--- config.mk ---
export PLATFORM = ihp-sg13g2
export DESIGN_NAME = pipeline_hazard_ctrl
export DESIGN_NICKNAME = d
export VERILOG_FILES = /design/src/rtl/pipeline_hazard_ctrl_pkg.sv /design/src/rtl/pipeline_hazard_ctrl_mdu_timer.sv /design/src/rtl/pipeline_hazard_ctrl.sv
export SDC_FILE = /design/constraint.sdc
export NUM_CORES = 1
export LEC_CHECK = 0
export BUFFER_PORTS_ARGS = -buffer_cell sg13g2_buf_2
export CAP_MARGIN = 30
export CORE_MARGIN = 20
export CORE_UTILIZATION = 25
export CTS_BUF_LIST = sg13g2_buf_16
export CTS_CLUSTER_DIAMETER = 40
export DETAILED_ROUTE_END_ITERATION = 6
export GPL_TIMING_DRIVEN = 0
export SYNTH_ARGS = -nofsm -noshare
export SYNTH_HDL_FRONTEND = slang
export SYNTH_HIERARCHICAL = 1
export SYNTH_SLANG_ARGS = --single-unit
export TNS_END_PERCENT = 10
--- constraint.sdc ---
create_clock -name clk -period 2.1 [get_ports clk]
set_input_delay 0.21 -clock clk [delete_from_list [all_inputs] [get_ports clk]]
set_output_delay 0.21 -clock clk [all_outputs]
set_load 0.02 [all_outputs]
--- src/rtl/pipeline_hazard_ctrl_pkg.sv ---
// Shared types and constants for the pipeline stall/flush controller.
// Enable-vector indices give each stage register a fixed bit position.
package pipeline_ctrl_pkg;

   typedef enum logic {
      IDLE     = 1'b0,
      MDU_BUSY = 1'b1
   } mdu_state_t;

   localparam int MULT_CYCLES_DEF = 4;
   localparam int DIV_CYCLES_DEF  = 32;

   localparam int EN_PC    = 0;
   localparam int EN_IFID  = 1;
   localparam int EN_IDEX  = 2;
   localparam int EN_EXMEM = 3;
   localparam int EN_MEMWB = 4;
   localparam int EN_W     = 5;

endpackage

--- src/rtl/pipeline_hazard_ctrl_mdu_timer.sv ---
// Multiply/divide EX-occupancy timer: loads the op length on issue,
// counts down on every non-held cycle and flags the final busy cycle.
module mdu_timer
   import pipeline_ctrl_pkg::*;
#(
   parameter int MULT_CYCLES = MULT_CYCLES_DEF,
   parameter int DIV_CYCLES  = DIV_CYCLES_DEF
) (
   input  logic clk,
   input  logic rst,
   input  logic start,
   input  logic div,
   input  logic hold,
   output logic busy,
   output logic done
);

   localparam int MAX_CYCLES = (DIV_CYCLES > MULT_CYCLES) ? DIV_CYCLES : MULT_CYCLES;
   localparam int CW = ($clog2(MAX_CYCLES) > 0) ? $clog2(MAX_CYCLES) : 1;

   mdu_state_t      state;
   logic [CW-1:0]   count;

   // The counter holds the number of busy cycles still to go after this one.
   always_ff @(posedge clk or posedge rst) begin
      if (rst) begin
         state <= IDLE;
         count <= '0;
      end else begin
         case (state)
            IDLE: begin
               if (start) begin
                  count <= div ? CW'(DIV_CYCLES - 1) : CW'(MULT_CYCLES - 1);
                  state <= MDU_BUSY;
               end
            end
            MDU_BUSY: begin
               if (!hold) begin
                  if (count == '0)
                     state <= IDLE;
                  else
                     count <= count - CW'(1);
               end
            end
            default: state <= IDLE;
         endcase
      end
   end

   assign busy = (state == MDU_BUSY);
   assign done = busy && (count == '0) && !hold;

endmodule

--- src/rtl/pipeline_hazard_ctrl.sv ---
// Central stall/flush controller for the five-stage pipeline: resolves memory
// freeze, taken branches, load-use, MDU occupancy and jumps into stage enables.
module pipeline_hazard_ctrl
   import pipeline_ctrl_pkg::*;
#(
   parameter int MULT_CYCLES = MULT_CYCLES_DEF,
   parameter int DIV_CYCLES  = DIV_CYCLES_DEF,
   parameter int MEM_TIMEOUT = 255,
   parameter int CNT_W       = 16
) (
   input  logic             clk,
   input  logic             rst,
   input  logic [4:0]       id_rs,
   input  logic [4:0]       id_rt,
   input  logic             id_uses_rs,
   input  logic             id_uses_rt,
   input  logic             id_jump,
   input  logic             id_mdu_start,
   input  logic             id_mdu_div,
   input  logic             id_mdu_use,
   input  logic             ex_mem_read,
   input  logic [4:0]       ex_rd,
   input  logic             ex_branch_taken,
   input  logic             mem_req,
   input  logic             mem_ready,
   output logic             pc_we,
   output logic             ifid_we,
   output logic             idex_we,
   output logic             exmem_we,
   output logic             memwb_we,
   output logic             ifid_flush,
   output logic             idex_flush,
   output logic             mdu_busy,
   output logic             mdu_done,
   output logic             mem_err,
   output logic [CNT_W-1:0] stall_count
);

   localparam int WW = ($clog2(MEM_TIMEOUT + 1) > 0) ? $clog2(MEM_TIMEOUT + 1) : 1;

   logic            freeze;
   logic            load_use;
   logic            mdu_hz;
   logic            mdu_issue;
   logic [EN_W-1:0] en;
   logic            ifid_flush_c;
   logic            idex_flush_c;
   logic [WW-1:0]   wait_cnt;

   assign freeze   = mem_req && !mem_ready;
   assign load_use = ex_mem_read && (ex_rd != 5'd0) &&
                     ((id_uses_rs && (id_rs == ex_rd)) || (id_uses_rt && (id_rt == ex_rd)));
   assign mdu_hz   = mdu_busy && id_mdu_use;

   always_comb begin
      en           = '1;
      ifid_flush_c = 1'b0;
      idex_flush_c = 1'b0;
      if (freeze) begin
         en = '0;
      end else if (ex_branch_taken) begin
         ifid_flush_c = 1'b1;
         idex_flush_c = 1'b1;
      end else if (mdu_hz || load_use) begin
         en[EN_PC]    = 1'b0;
         en[EN_IFID]  = 1'b0;
         idex_flush_c = 1'b1;
      end else if (id_jump) begin
         ifid_flush_c = 1'b1;
      end
   end

   assign pc_we      = en[EN_PC];
   assign ifid_we    = en[EN_IFID];
   assign idex_we    = en[EN_IDEX];
   assign exmem_we   = en[EN_EXMEM];
   assign memwb_we   = en[EN_MEMWB];
   assign ifid_flush = ifid_flush_c;
   assign idex_flush = idex_flush_c;

   // An op issues only when it actually leaves ID into EX this cycle.
   assign mdu_issue = id_mdu_start && !freeze && !ex_branch_taken && !mdu_hz && !load_use;

   mdu_timer #(
      .MULT_CYCLES (MULT_CYCLES),
      .DIV_CYCLES  (DIV_CYCLES)
   ) u_mdu_timer (
      .clk   (clk),
      .rst   (rst),
      .start (mdu_issue),
      .div   (id_mdu_div),
      .hold  (freeze),
      .busy  (mdu_busy),
      .done  (mdu_done)
   );

   always_ff @(posedge clk or posedge rst) begin
      if (rst) begin
         wait_cnt    <= '0;
         mem_err     <= 1'b0;
         stall_count <= '0;
      end else begin
         if (freeze) begin
            if (wait_cnt != WW'(MEM_TIMEOUT))
               wait_cnt <= wait_cnt + WW'(1);
            if (wait_cnt >= WW'(MEM_TIMEOUT - 1))
               mem_err <= 1'b1;
         end else begin
            wait_cnt <= '0;
         end
         if (!pc_we && (stall_count != '1))
            stall_count <= stall_count + CNT_W'(1);
      end
   end

endmodule

* After elaboration in Yosys (flattened, before gate mapping)
Index checks and enable logic that the tools add are counted.
** Storage, ports and cells
- Register bits :: 31
- Bits of input ports :: 27
- Output and inout bits :: 26
- Logic and storage cells :: 65
** Cells by class
- $add $sub $neg :: 3
- Magnitude comparators :: 1
- Eq/ne operators :: 8
- Multiplexer cells :: 22
- Bitwise logic cells :: 1
- Reduce and logical (&&, ||, !) cells :: 25
** Operators with widths (count)
- two-way mux 5 bit :: 4
- adder 16 x 1 -> 16 bit, second input constant :: 1
- two-way mux 8 bit :: 2
- inequality test 16 bit, second input constant :: 1
- logical AND 1 bit :: 13
- == test 5 bit :: 2
- two-way mux 1 bit :: 10
- case mux 5 bit (2 select lines) :: 1
- adder 8 x 1 -> 8 bit, second input constant :: 1
- greater-or-equal comparator 8 bit, second input constant :: 1
- inequality test 2 bit, second input constant :: 4
- inequality test 8 bit, second input constant :: 1
- logical NOT 1 bit :: 6
- two-way mux 2 bit :: 3
- logical NOT 5 bit :: 1
- nonzero test 5 bit :: 1
- subtractor 5 x 1 -> 5 bit, second input constant :: 1
- two-way mux 3 bit :: 1
- AND reduction 3 bit :: 1
- logical OR 1 bit :: 2
- case mux 1 bit (2 select lines) :: 1
- AND reduction 2 bit :: 1
- NOT 1 bit :: 1

* Longest topological paths before layout
Gate-level depths: netlist of run 1.
- Word-level depth :: 10
- Mapped depth :: 10
- Mapped depth without buffers :: 10

* Hierarchy
The synthesis of run 1 kept the hierarchy.
** Modules (own cells, without submodules)
- pipeline_hazard_ctrl :: instances 1, cells an instance 142, area an instance 2512.9 sq um, sequential area each 1224.7 sq um
- mdu_timer :: instances 1, cells an instance 34, area an instance 567.9 sq um, sequential area each 293.9 sq um

* Least setup slack after synthesis of run 1
No wires, ideal clock.
- Kind :: input-to-output
- Start :: input port ex_rd[1]
- End :: output port pc_we
- Arrival :: 1057 ps
- Required time :: 1890 ps
- Path slack :: 833 ps
- Stages :: 8
- Path buffers :: 3
- Cell sequence :: xor2_1 -> nor4_2 -> a22oi_1 -> o21ai_1 -> buf_4 -> buf_8 -> inv_1 -> buf_1
** On the way
- Word-level cells in the longest chain between the ends :: 8
- Elaborated cells between the ends (all ways) :: 12
- Those cells by class :: eq/ne (2); mux (3); reduce/logical (7)
** Ends and longest elaborated chain
- start: declaration :: RTL line pipeline_hazard_ctrl.sv:22 : input logic [4:0] ex_rd,
- == test 5 bit :: RTL line pipeline_hazard_ctrl.sv:52 : ((id_uses_rs && (id_rs == ex_rd)) || (id_uses_rt && (id_rt == ex_rd)));
- logical AND 1 bit :: RTL line pipeline_hazard_ctrl.sv:52
- logical OR 1 bit :: RTL line pipeline_hazard_ctrl.sv:52
- logical AND 1 bit * :: RTL line pipeline_hazard_ctrl.sv:51 : assign load_use = ex_mem_read && (ex_rd != 5'd0) &&
- logical OR 1 bit * :: RTL line pipeline_hazard_ctrl.sv:64 : end else if (mdu_hz || load_use) begin
- two-way mux 2 bit * :: RTL line pipeline_hazard_ctrl.sv:64
- two-way mux 2 bit * :: RTL line pipeline_hazard_ctrl.sv:61 : end else if (ex_branch_taken) begin
- two-way mux 2 bit * :: RTL line pipeline_hazard_ctrl.sv:59 : if (freeze) begin
- end: declaration :: RTL line pipeline_hazard_ctrl.sv:26 : output logic pc_we,
Mark *: on every way between the ends. The rest lies on a longest branch, timed or not.

* Worst setup path in the final report of run 1
- Start :: input port ex_rd[0]
- End :: output port ifid_flush
** On the way
- Word-level cells in the longest chain between the ends :: 8
- Elaborated cells between the ends (all ways) :: 12
- Those cells by class :: eq/ne (2); mux (3); reduce/logical (7)
** Ends and longest elaborated chain
- == test 5 bit :: RTL line pipeline_hazard_ctrl.sv:52
- logical AND 1 bit :: RTL line pipeline_hazard_ctrl.sv:52
- logical OR 1 bit :: RTL line pipeline_hazard_ctrl.sv:52
- logical AND 1 bit * :: RTL line pipeline_hazard_ctrl.sv:51
- logical OR 1 bit * :: RTL line pipeline_hazard_ctrl.sv:64
- two-way mux 1 bit * :: RTL line pipeline_hazard_ctrl.sv:64
- two-way mux 1 bit * :: RTL line pipeline_hazard_ctrl.sv:61
- two-way mux 1 bit * :: RTL line pipeline_hazard_ctrl.sv:59
- end: declaration :: RTL line pipeline_hazard_ctrl.sv:31 : output logic ifid_flush,
Marked as above.

==> results of run 1 <==
==> per-stage QoR <==
step                      util (%)  hold WS, ns  worst slack [ns]  area (sq um)
final                         34.5        0.262             0.245          4030
after global routing          34.5        0.255             0.127          4030
after CTS                     34.5        0.250             0.218          4030
after detailed placement      31.0        0.274             0.222          3620
after global placement        30.4        0.274             0.555          3550
after floorplan                  -        0.271             0.833          3080
==> power groups by stage <==
| stage | registers, mW | clock network (mW) | logic (mW) |
|---|---|---|---|
| after floorplan | 1.06 | 0 | 0.196 |
| after global placement | 1.05 | 0 | 0.349 |
| after detailed placement | 1.05 | 0 | 0.360 |
| after CTS | 1.05 | 0.848 | 0.362 |
| after global routing | 1.06 | 0.874 | 0.396 |
| final | 1.05 | 0.835 | 0.354 |
==> synthesized netlist by cell type, types with 3 or more instances <==
cell	n
xor2_1	10
inv_1	7
and4_1	4
a21oi_1	7
xnor2_1	16
nand4_1	6
o21ai_1	11
and3_1	4
nor4_2	3
nand2b_1	4
dfrbpq_1	31
buf_1	3
nor2_1	13
nand2_1	10
nor2b_1	3
and2_1	7
nand3_1	14
nor3_1	4
==> cell families (layout without fill, tap and decap cells) <==
group                  after synthesis  after routing  synth area share [%]
AND/OR/NAND/NOR                     83             83                  27.0
buffers and inverters               14             85                  4.18
multiplexers                         2              2                  1.18
AO/OA/AOI/OAI                       20             20                  6.06
XOR/XNOR                            26             26                  12.2
flip-flops                          31             31                  49.3
==> path summary, 6_finish.rpt <==
path	start	slack (ns)	end
worst max-delay path	ex_rd[0]	0.24	ifid_flush
worst min-delay path	id_mdu_div	0.26	u_mdu_timer/count[4]
worst max register to register	u_mdu_timer/busy	0.59	stall_count[9]
worst min register to register	mem_err	0.28	mem_err
max in group asynchronous	rst	1.42	stall_count[8]
min in group asynchronous	rst	0.38	u_mdu_timer/count[0]
==> layout make-up <==
class                      count  area, sq um  share of cell area (%)
buffer                         6         83.5                    2.07
clock buffer                   9          408                    10.1
clock inverter                 1         5.44                   0.135
inverter                       8         45.4                    1.13
multi-input combinational    131         1430                    35.6
sequential                    31         1520                    37.7
timing repair buffer          61          537                    13.3
==> flip-flops by register name (all words and copies together) (netlist names) <==
name and flops:
mem_err 1, wait_cnt 8, u_mdu_timer/count 5, u_mdu_timer/busy 1
stall_count 16
==> critical path: stages <==
cell and delay (ns):
buf_2 0.07, xor2_1 0.12, nor4_2 0.15, a22oi_1 0.12, o21ai_1 0.13, buf_4 0.12
buf_1 0.20, buf_8 0.13, buf_1 0.19, nor2_1 0.08, buf_2 0.11
==> layer usage <==
layer,up-vias,global-route usage (%)
Metal2,645,9.99
Metal3,11,7.10
Metal1,766,-
Metal4,2,0
Metal5,-,0
==> flow_summary.yaml, run 1 <==
route:
  maxUsedRoutingLayer: "Metal5"
  remaining_drc_errors: 0
  metal3_wirelength_microns: 3060
  firstDrtPassIters: 4
  ant_nets: 0
  drt_iter0_markers: 71
  vias: 1424
  wl_metal4_microns: 19
  vias_per_cell: 5.77
  wirelength_microns: 6470
  routedWlPerCell_microns: 26.2
  wirelength_metal2_microns: 3390
synthesis:
  ys_ff_latch: 31
  yosys.area.top_type: "dfrbpq_1"
  syn_area_per_cell_sq_um: 17.5
  ys.flop_type: "dfrbpq_1"
  syn_nets: 203
  yosys-top-cells-area: "dfrbpq_1 49%, xnor2_1 7.5%, xor2_1 4.7%, nand3_1 4.1%, o21ai_1 3.2%"
  syn_inst: 176
  yosysWarnings: 4
  ys_seq_area_share_pct: 49.3
  yosysUniqueCellTypes: 31
  syn_area_sq_mm: 0.00308
  yosysTopAreaCellShare_pct: 49.3
global_route:
  grt_pass1_vias: 1492
  grt_max_degree: 9
  grt_pass1_wl_microns: 10100
  antenna_found_initial: 0
  grt_usage_pct: 4.20
  overflow: 0
power:
  p_leak_nw: 501
  seqPwrFrac_pct: 46.8
  p_comb_share_pct: 15.9
  clock_power_share_pct: 37.3
  vdd_drop_max_v: 0.00511
  power_mw: 2.24
  p_sw_mw: 0.483
  cellInternalPower_mw: 1.75
  powerDensity_mw_per_mm2: 554
  p_sw_share_pct: 21.6
place:
  dp_cells: 237
  hpwl_microns: 5130
  gp_congestion: 0.580
  portBuffers: 52
sta:
  fin_skew_ns: 0.00222
  period_share_pct: 88.4
  drv_fanout: 0
  grt_setup_unrepaired: "no"
  tightest_slew_ns: 0.236
  fmax_mhz: 539
  slew_viol_final: 0
  setup_viol: 0
  fin_tns_setup_ns: 0
  relSlewSlack_pct: 90.6
  hold_viol_final: 0
  fin_crit_ns: 1.86
clock_tree:
  cts-hold-fix-buffers: 0
  cts.path.max_buffers: 2
  clk_pin_slew_worst_paths_ns: 0.02
  cts_root_buf: "buf_16"
  cts_made_buffers: 9
  cts_sinks: 31
  cts_tree: "done"
  post_cts_resize_count: 0
  htreeDepth: 3
  post-cts-setup-buffers: 0
  clk_latency_ns: 0.16
finish:
  fin_nets: 275
  layout_common_cells: "52 x buf_2, 31 x dfrbpq_1, 16 x xnor2_1"
  drive_above_1_share_pct: 30.4
  syn2layout_area_growth_pct: 30.9
  antenna_cells: 0
  fillers: 768
  layout_commonest_cell: "buf_2"
  instances_no_fill: 247
floorplanning:
  coreArea_sq_mm: 0.0117
  nWellTaps: 0
  die_h_microns: 151
  start_util_pct: 26.4
  fp-row-count: 28
  die-area_sq_mm: 0.0228
  chipWidth_microns: 151
  pin_count: 53
job:
  cap_violations: 0
critical_path:
  endpoint_kind: "output port"
  required_ns: 1.89
  crit_type: "in -> out"
  ff2ff_path_depth: 10
  crit_path_max_fanout: 8
  critPathArrivalTime_ns: 1.65
  crit_path_start_kind: "primary input"
run_status:
  outcome: "finished, final reports clean"
worst_hold_path:
  hold_depth: 3
  hold_path_class: "in -> reg"
Power figures use the tool's default switching activity.
==> run 2: changes to the inputs <==
==> constraint.sdc (replaced) <==
create_clock -name clk -period 2.1 [get_ports clk]
set_input_delay 0.42 -clock clk [delete_from_list [all_inputs] [get_ports clk]]
set_output_delay 0.42 -clock clk [all_outputs]
set_load 0.02 [all_outputs]
==> flow_summary.yaml, run 2 (synthesized netlist as in run 1, its figures left out) <==
sta:
  drv_fanout: 0
  tightest_slew_ns: 0.239
  relSlewSlack_pct: 90.5
  fin_skew_ns: 0.00243
  hold_viol_final: 0
  fin_crit_ns: 2.02
  grt_setup_unrepaired: "no"
  setup_viol: 0
  period_share_pct: 96.2
  fmax_mhz: 495
  slew_viol_final: 0
run_status:
  outcome: "finished, final reports clean"
place:
  hpwl_microns: 5130
  gp_congestion: 0.580
  portBuffers: 52
clock_tree:
  cts_root_buf: "buf_16"
  cts-hold-fix-buffers: 0
  cts_tree: "done"
  htreeDepth: 3
  clk_pin_slew_worst_paths_ns: 0.02
  clk_latency_ns: 0.16
  cts_made_buffers: 9
  cts.path.max_buffers: 2
  cts_sinks: 31
floorplanning:
  chipWidth_microns: 151
  coreArea_sq_mm: 0.0117
  die_h_microns: 151
  fp-row-count: 28
  die-area_sq_mm: 0.0228
  start_util_pct: 26.4
  pin_count: 53
  nWellTaps: 0
power:
  powerDensity_mw_per_mm2: 553
  p_leak_nw: 501
  vdd_drop_max_v: 0.00512
  power_mw: 2.24
global_route:
  grt_pass1_vias: 1492
  grt_max_degree: 9
  overflow: 0
  antenna_found_initial: 0
  grt_usage_pct: 4.20
  grt_pass1_wl_microns: 10100
finish:
  top_register: "stall_count"
  reg.largest.list: "stall_count x16, wait_cnt x8, u_mdu_timer/count x5"
  syn2layout_area_growth_pct: 31.6
  antenna_cells: 0
  postLayoutCoreUtil_pct: 34.7
  largest_register_ffs: 16
  fin_nets: 276
  layout_common_cells: "53 x buf_2, 31 x dfrbpq_1, 16 x xnor2_1"
  layout_commonest_cell: "buf_2"
  drive_above_1_share_pct: 31.5
route:
  drt_iter0_markers: 64
  remaining_drc_errors: 0
  routedWlPerCell_microns: 26.2
  firstDrtPassIters: 4
  vias: 1424
  wirelength_microns: 6510
  vias_per_cell: 5.74
  ant_nets: 0
critical_path:
  regToRegEndpoint: "stall_count[9]"
  r2r-start: "u_mdu_timer/busy"
  crit_type: "in -> out"
  crit_path_start_kind: "primary input"
  endpoint_kind: "output port"
  critPathArrivalTime_ns: 1.60
  required_ns: 1.68
  ff2ff_path_depth: 10
  reg2reg_slack_ns: 0.84
  crit_path_max_fanout: 8
worst_hold_path:
  hold_path_class: "reg -> reg"
  min_from: "mem_err"
  holdPathEnd: "mem_err"
  hold_depth: 2
job:
  cap_violations: 0
[run 2: changes by cell type in the layout (fill, tap and decap cells not counted)]
cell | before | now
buf_1 | 12 | 10
buf_4 | 1 | 3
buf_2 | 52 | 53
[run 2: stage by stage]
step	setup TNS [ns]	std cells	hold slack, ns	setup slack (ns)	cell area (sq um)
after global routing	0	248	0.288	0.00327	4060
after CTS	0	247	0.281	0.0182	4040
after global placement	0	228	0.274	0.222	3550
after detailed placement	-0.198	237	0.274	-0.198	3620
after floorplan	0	176	0.271	0.413	3080
final	0	248	0.280	0.0801	4060
[run 2: critical path: stages]
cell and delay, ns:
buf_2 0.07, xor2_1 0.12, nor4_2 0.15, a22oi_1 0.12
o21ai_1 0.12, buf_4 0.13, buf_4 0.12, buf_8 0.08
buf_4 0.12, nor2_1 0.05, buf_2 0.10
[run 2: routing by layer]
layer   wire length, microns  GRT usage, %
Metal5                     0             0
Metal4                    26             0
Metal3                  3080          7.10
Metal2                  3400          9.99
[run 2: repair_timing]
item | CTS | global route
pin swaps | 0 | 2
resized for setup | 3 | 2
setup endpoints to repair | 1 | 1
setup buffers | 0 | 1
[run 2: report_power, final]
part,total (mW),internal [mW],switching (mW)
combinational,0.359,0.176,0.183
clock,0.837,0.622,0.214
sequential,1.05,0.958,0.0880
[run 2: area by class of cell]
class	count	area, sq um
Multi-Input combinational cell	131	1430
Clock inverter	1	5.44
Sequential cell	31	1520
Timing Repair Buffer	62	561
Inverter	8	45.4
Fill cell	765	7630
Clock buffer	9	408
Buffer	6	83.5
[run 2: how the worst max path moves through the flow]
stage | depth (start not counted) | start | slack, ns | endpoint
3_5_place_dp | 11 | ex_rd[2] | -0.20 | ifid_flush
5_1_grt | 11 | ex_rd[2] | 0.003 | ifid_flush
6_report | 11 | ex_rd[0] | 0.08 | ifid_flush
3_3_place_gp | 10 | ex_rd[0] | 0.22 | pc_we
4_1_cts | 11 | ex_rd[2] | 0.02 | ifid_flush
2_1_floorplan | 8 | ex_rd[1] | 0.41 | pc_we
==> run 3: changes to the inputs <==
--- a/config.mk
+++ b/config.mk
@@ -12,7 +12,7 @@
 export CTS_BUF_LIST = sg13g2_buf_16
 export CTS_CLUSTER_DIAMETER = 40
 export DETAILED_ROUTE_END_ITERATION = 6
-export GPL_TIMING_DRIVEN = 0
+export SETUP_SLACK_MARGIN = 0.2
 export SYNTH_ARGS = -nofsm -noshare
 export SYNTH_HDL_FRONTEND = slang
 export SYNTH_HIERARCHICAL = 1
==> flow_summary.yaml, run 3 (synthesized netlist as in run 1, its figures left out) <==
run_status:
  outcome: "finished, final reports clean"
sta:
  fin_crit_ns: 1.70
  drv_fanout: 0
  period_share_pct: 80.8
  relSlewSlack_pct: 90.9
  fin_tns_setup_ns: 0
  setup_slack_ns: 0.403
  fmax_mhz: 589
  grt_setup_unrepaired: "no"
  fin_skew_ns: 0.00233
  hold_viol_final: 0
  slew_viol_final: 0
  setup_viol: 0
  tightest_slew_ns: 0.228
floorplanning:
  coreArea_sq_mm: 0.0117
  nWellTaps: 0
  pin_count: 53
  fp-row-count: 28
  start_util_pct: 26.4
  die-area_sq_mm: 0.0228
  chipWidth_microns: 151
  die_h_microns: 151
place:
  gp_congestion: 0.582
  hpwl_microns: 4950
  postPlaceCellArea_sq_mm: 0.00352
  place_ws_ns: 0.356
  portBuffers: 52
clock_tree:
  cts.path.max_buffers: 2
  clk_latency_ns: 0.16
  cts_tree: "done"
  cts-hold-fix-buffers: 0
  cts_sinks: 31
  post-cts-setup-buffers: 0
  clk_pin_slew_worst_paths_ns: 0.02
  cts_made_buffers: 9
  post_cts_resize_count: 0
  cts_root_buf: "buf_16"
  htreeDepth: 3
route:
  remaining_drc_errors: 0
  drt_iter0_markers: 91
  firstDrtPassIters: 4
  vias: 1415
  ant_nets: 0
  routedWlPerCell_microns: 25.9
  vias_per_cell: 5.92
  wirelength_microns: 6200
critical_path:
  critPathBufInv: 3
  cpPeakStageDelay_ns: 0.18
  crit_type: "in -> out"
  crit_path_max_fanout: 3
  crit_family: "compound AO/OA/AOI/OAI gates"
  required_ns: 1.68
  critPathSlowestCell: "o21ai_1"
  endpoint_kind: "output port"
  critPathArrivalTime_ns: 1.28
  path_cells: "buf_2 -> xor2_1 -> nor4_2 -> a22oi_1 -> o21ai_1 -> inv_1 -> buf_2"
  crit_path_start_kind: "primary input"
  crit_top_cell: "buf_2"
finish:
  largest_register_ffs: 16
  syn2layout_area_growth_pct: 27.7
  top_register: "stall_count"
  drive_above_1_share_pct: 30.5
  layout_commonest_cell: "buf_2"
  reg.largest.list: "stall_count x16, wait_cnt x8, u_mdu_timer/count x5"
  final_area_sq_mm: 0.00394
  antenna_cells: 0
  fin_nets: 267
  postLayoutCoreUtil_pct: 33.7
  layout_common_cells: "53 x buf_2, 31 x dfrbpq_1, 16 x xnor2_1"
power:
  power_mw: 2.22
  powerDensity_mw_per_mm2: 563
  vdd_drop_max_v: 0.00400
  p_leak_nw: 503
global_route:
  overflow: 0
  grt_pass1_vias: 1477
  grt_usage_pct: 3.89
  antenna_found_initial: 0
  grt_max_degree: 9
  grt_pass1_wl_microns: 9420
job:
  cap_violations: 0
worst_hold_path:
  hold_path_class: "reg -> reg"
run 3: metrics by stage:
step	std cells	hold slack, ns
after floorplan	176	0.271
after global placement	229	0.274
after detailed placement	229	0.275
after CTS	239	0.282
after global routing	239	0.306
final	239	0.277
run 3: metal layers:
metal / track usage, % / vias up / wire length [microns]
Metal1: - / 754 / -
Metal2: 9.50 / 637 / 3240
Metal3: 6.39 / 24 / 2870
Metal4: 0 / 0 / 83
Metal5: 0 / - / 0
run 3: final timing paths:
kind                            slack (ns)              end  cells past startpoint              from
worst max-delay path                  0.40          ifid_we                      7          ex_rd[1]
worst min-delay path                  0.28          mem_err                      2           mem_err
worst max register to register        0.85  stall_count[10]                      8  u_mdu_timer/busy
worst min register to register        0.28          mem_err                      2           mem_err
max in group asynchronous             1.20  stall_count[13]                      3               rst
min in group asynchronous             0.61      wait_cnt[5]                      2               rst
run 3: final cells by class:
cell class / instances / area, sq um
timing repair buffer: 59 / 524
clock buffer: 9 / 408
fill: 782 / 7750
inverter: 8 / 45.4
clock inverter: 1 / 5.44
multi-input combinational: 131 / 1430
sequential: 31 / 1520
run 3: where the power goes:
part,total [mW],internal (mW),switching [mW]
Combinational,0.342,0.162,0.180
Sequential,1.04,0.958,0.0855
Clock,0.830,0.622,0.207
run 3: worst register-to-register path, stage delays in order, from the launching register on:
cell      delay (ns)
dfrbpq_1        0.24
nand2_1         0.07
o21ai_1         0.14
inv_1           0.06
o21ai_1         0.08
buf_2           0.16
buf_1           0.14
nand4_1         0.14
xnor2_1         0.11
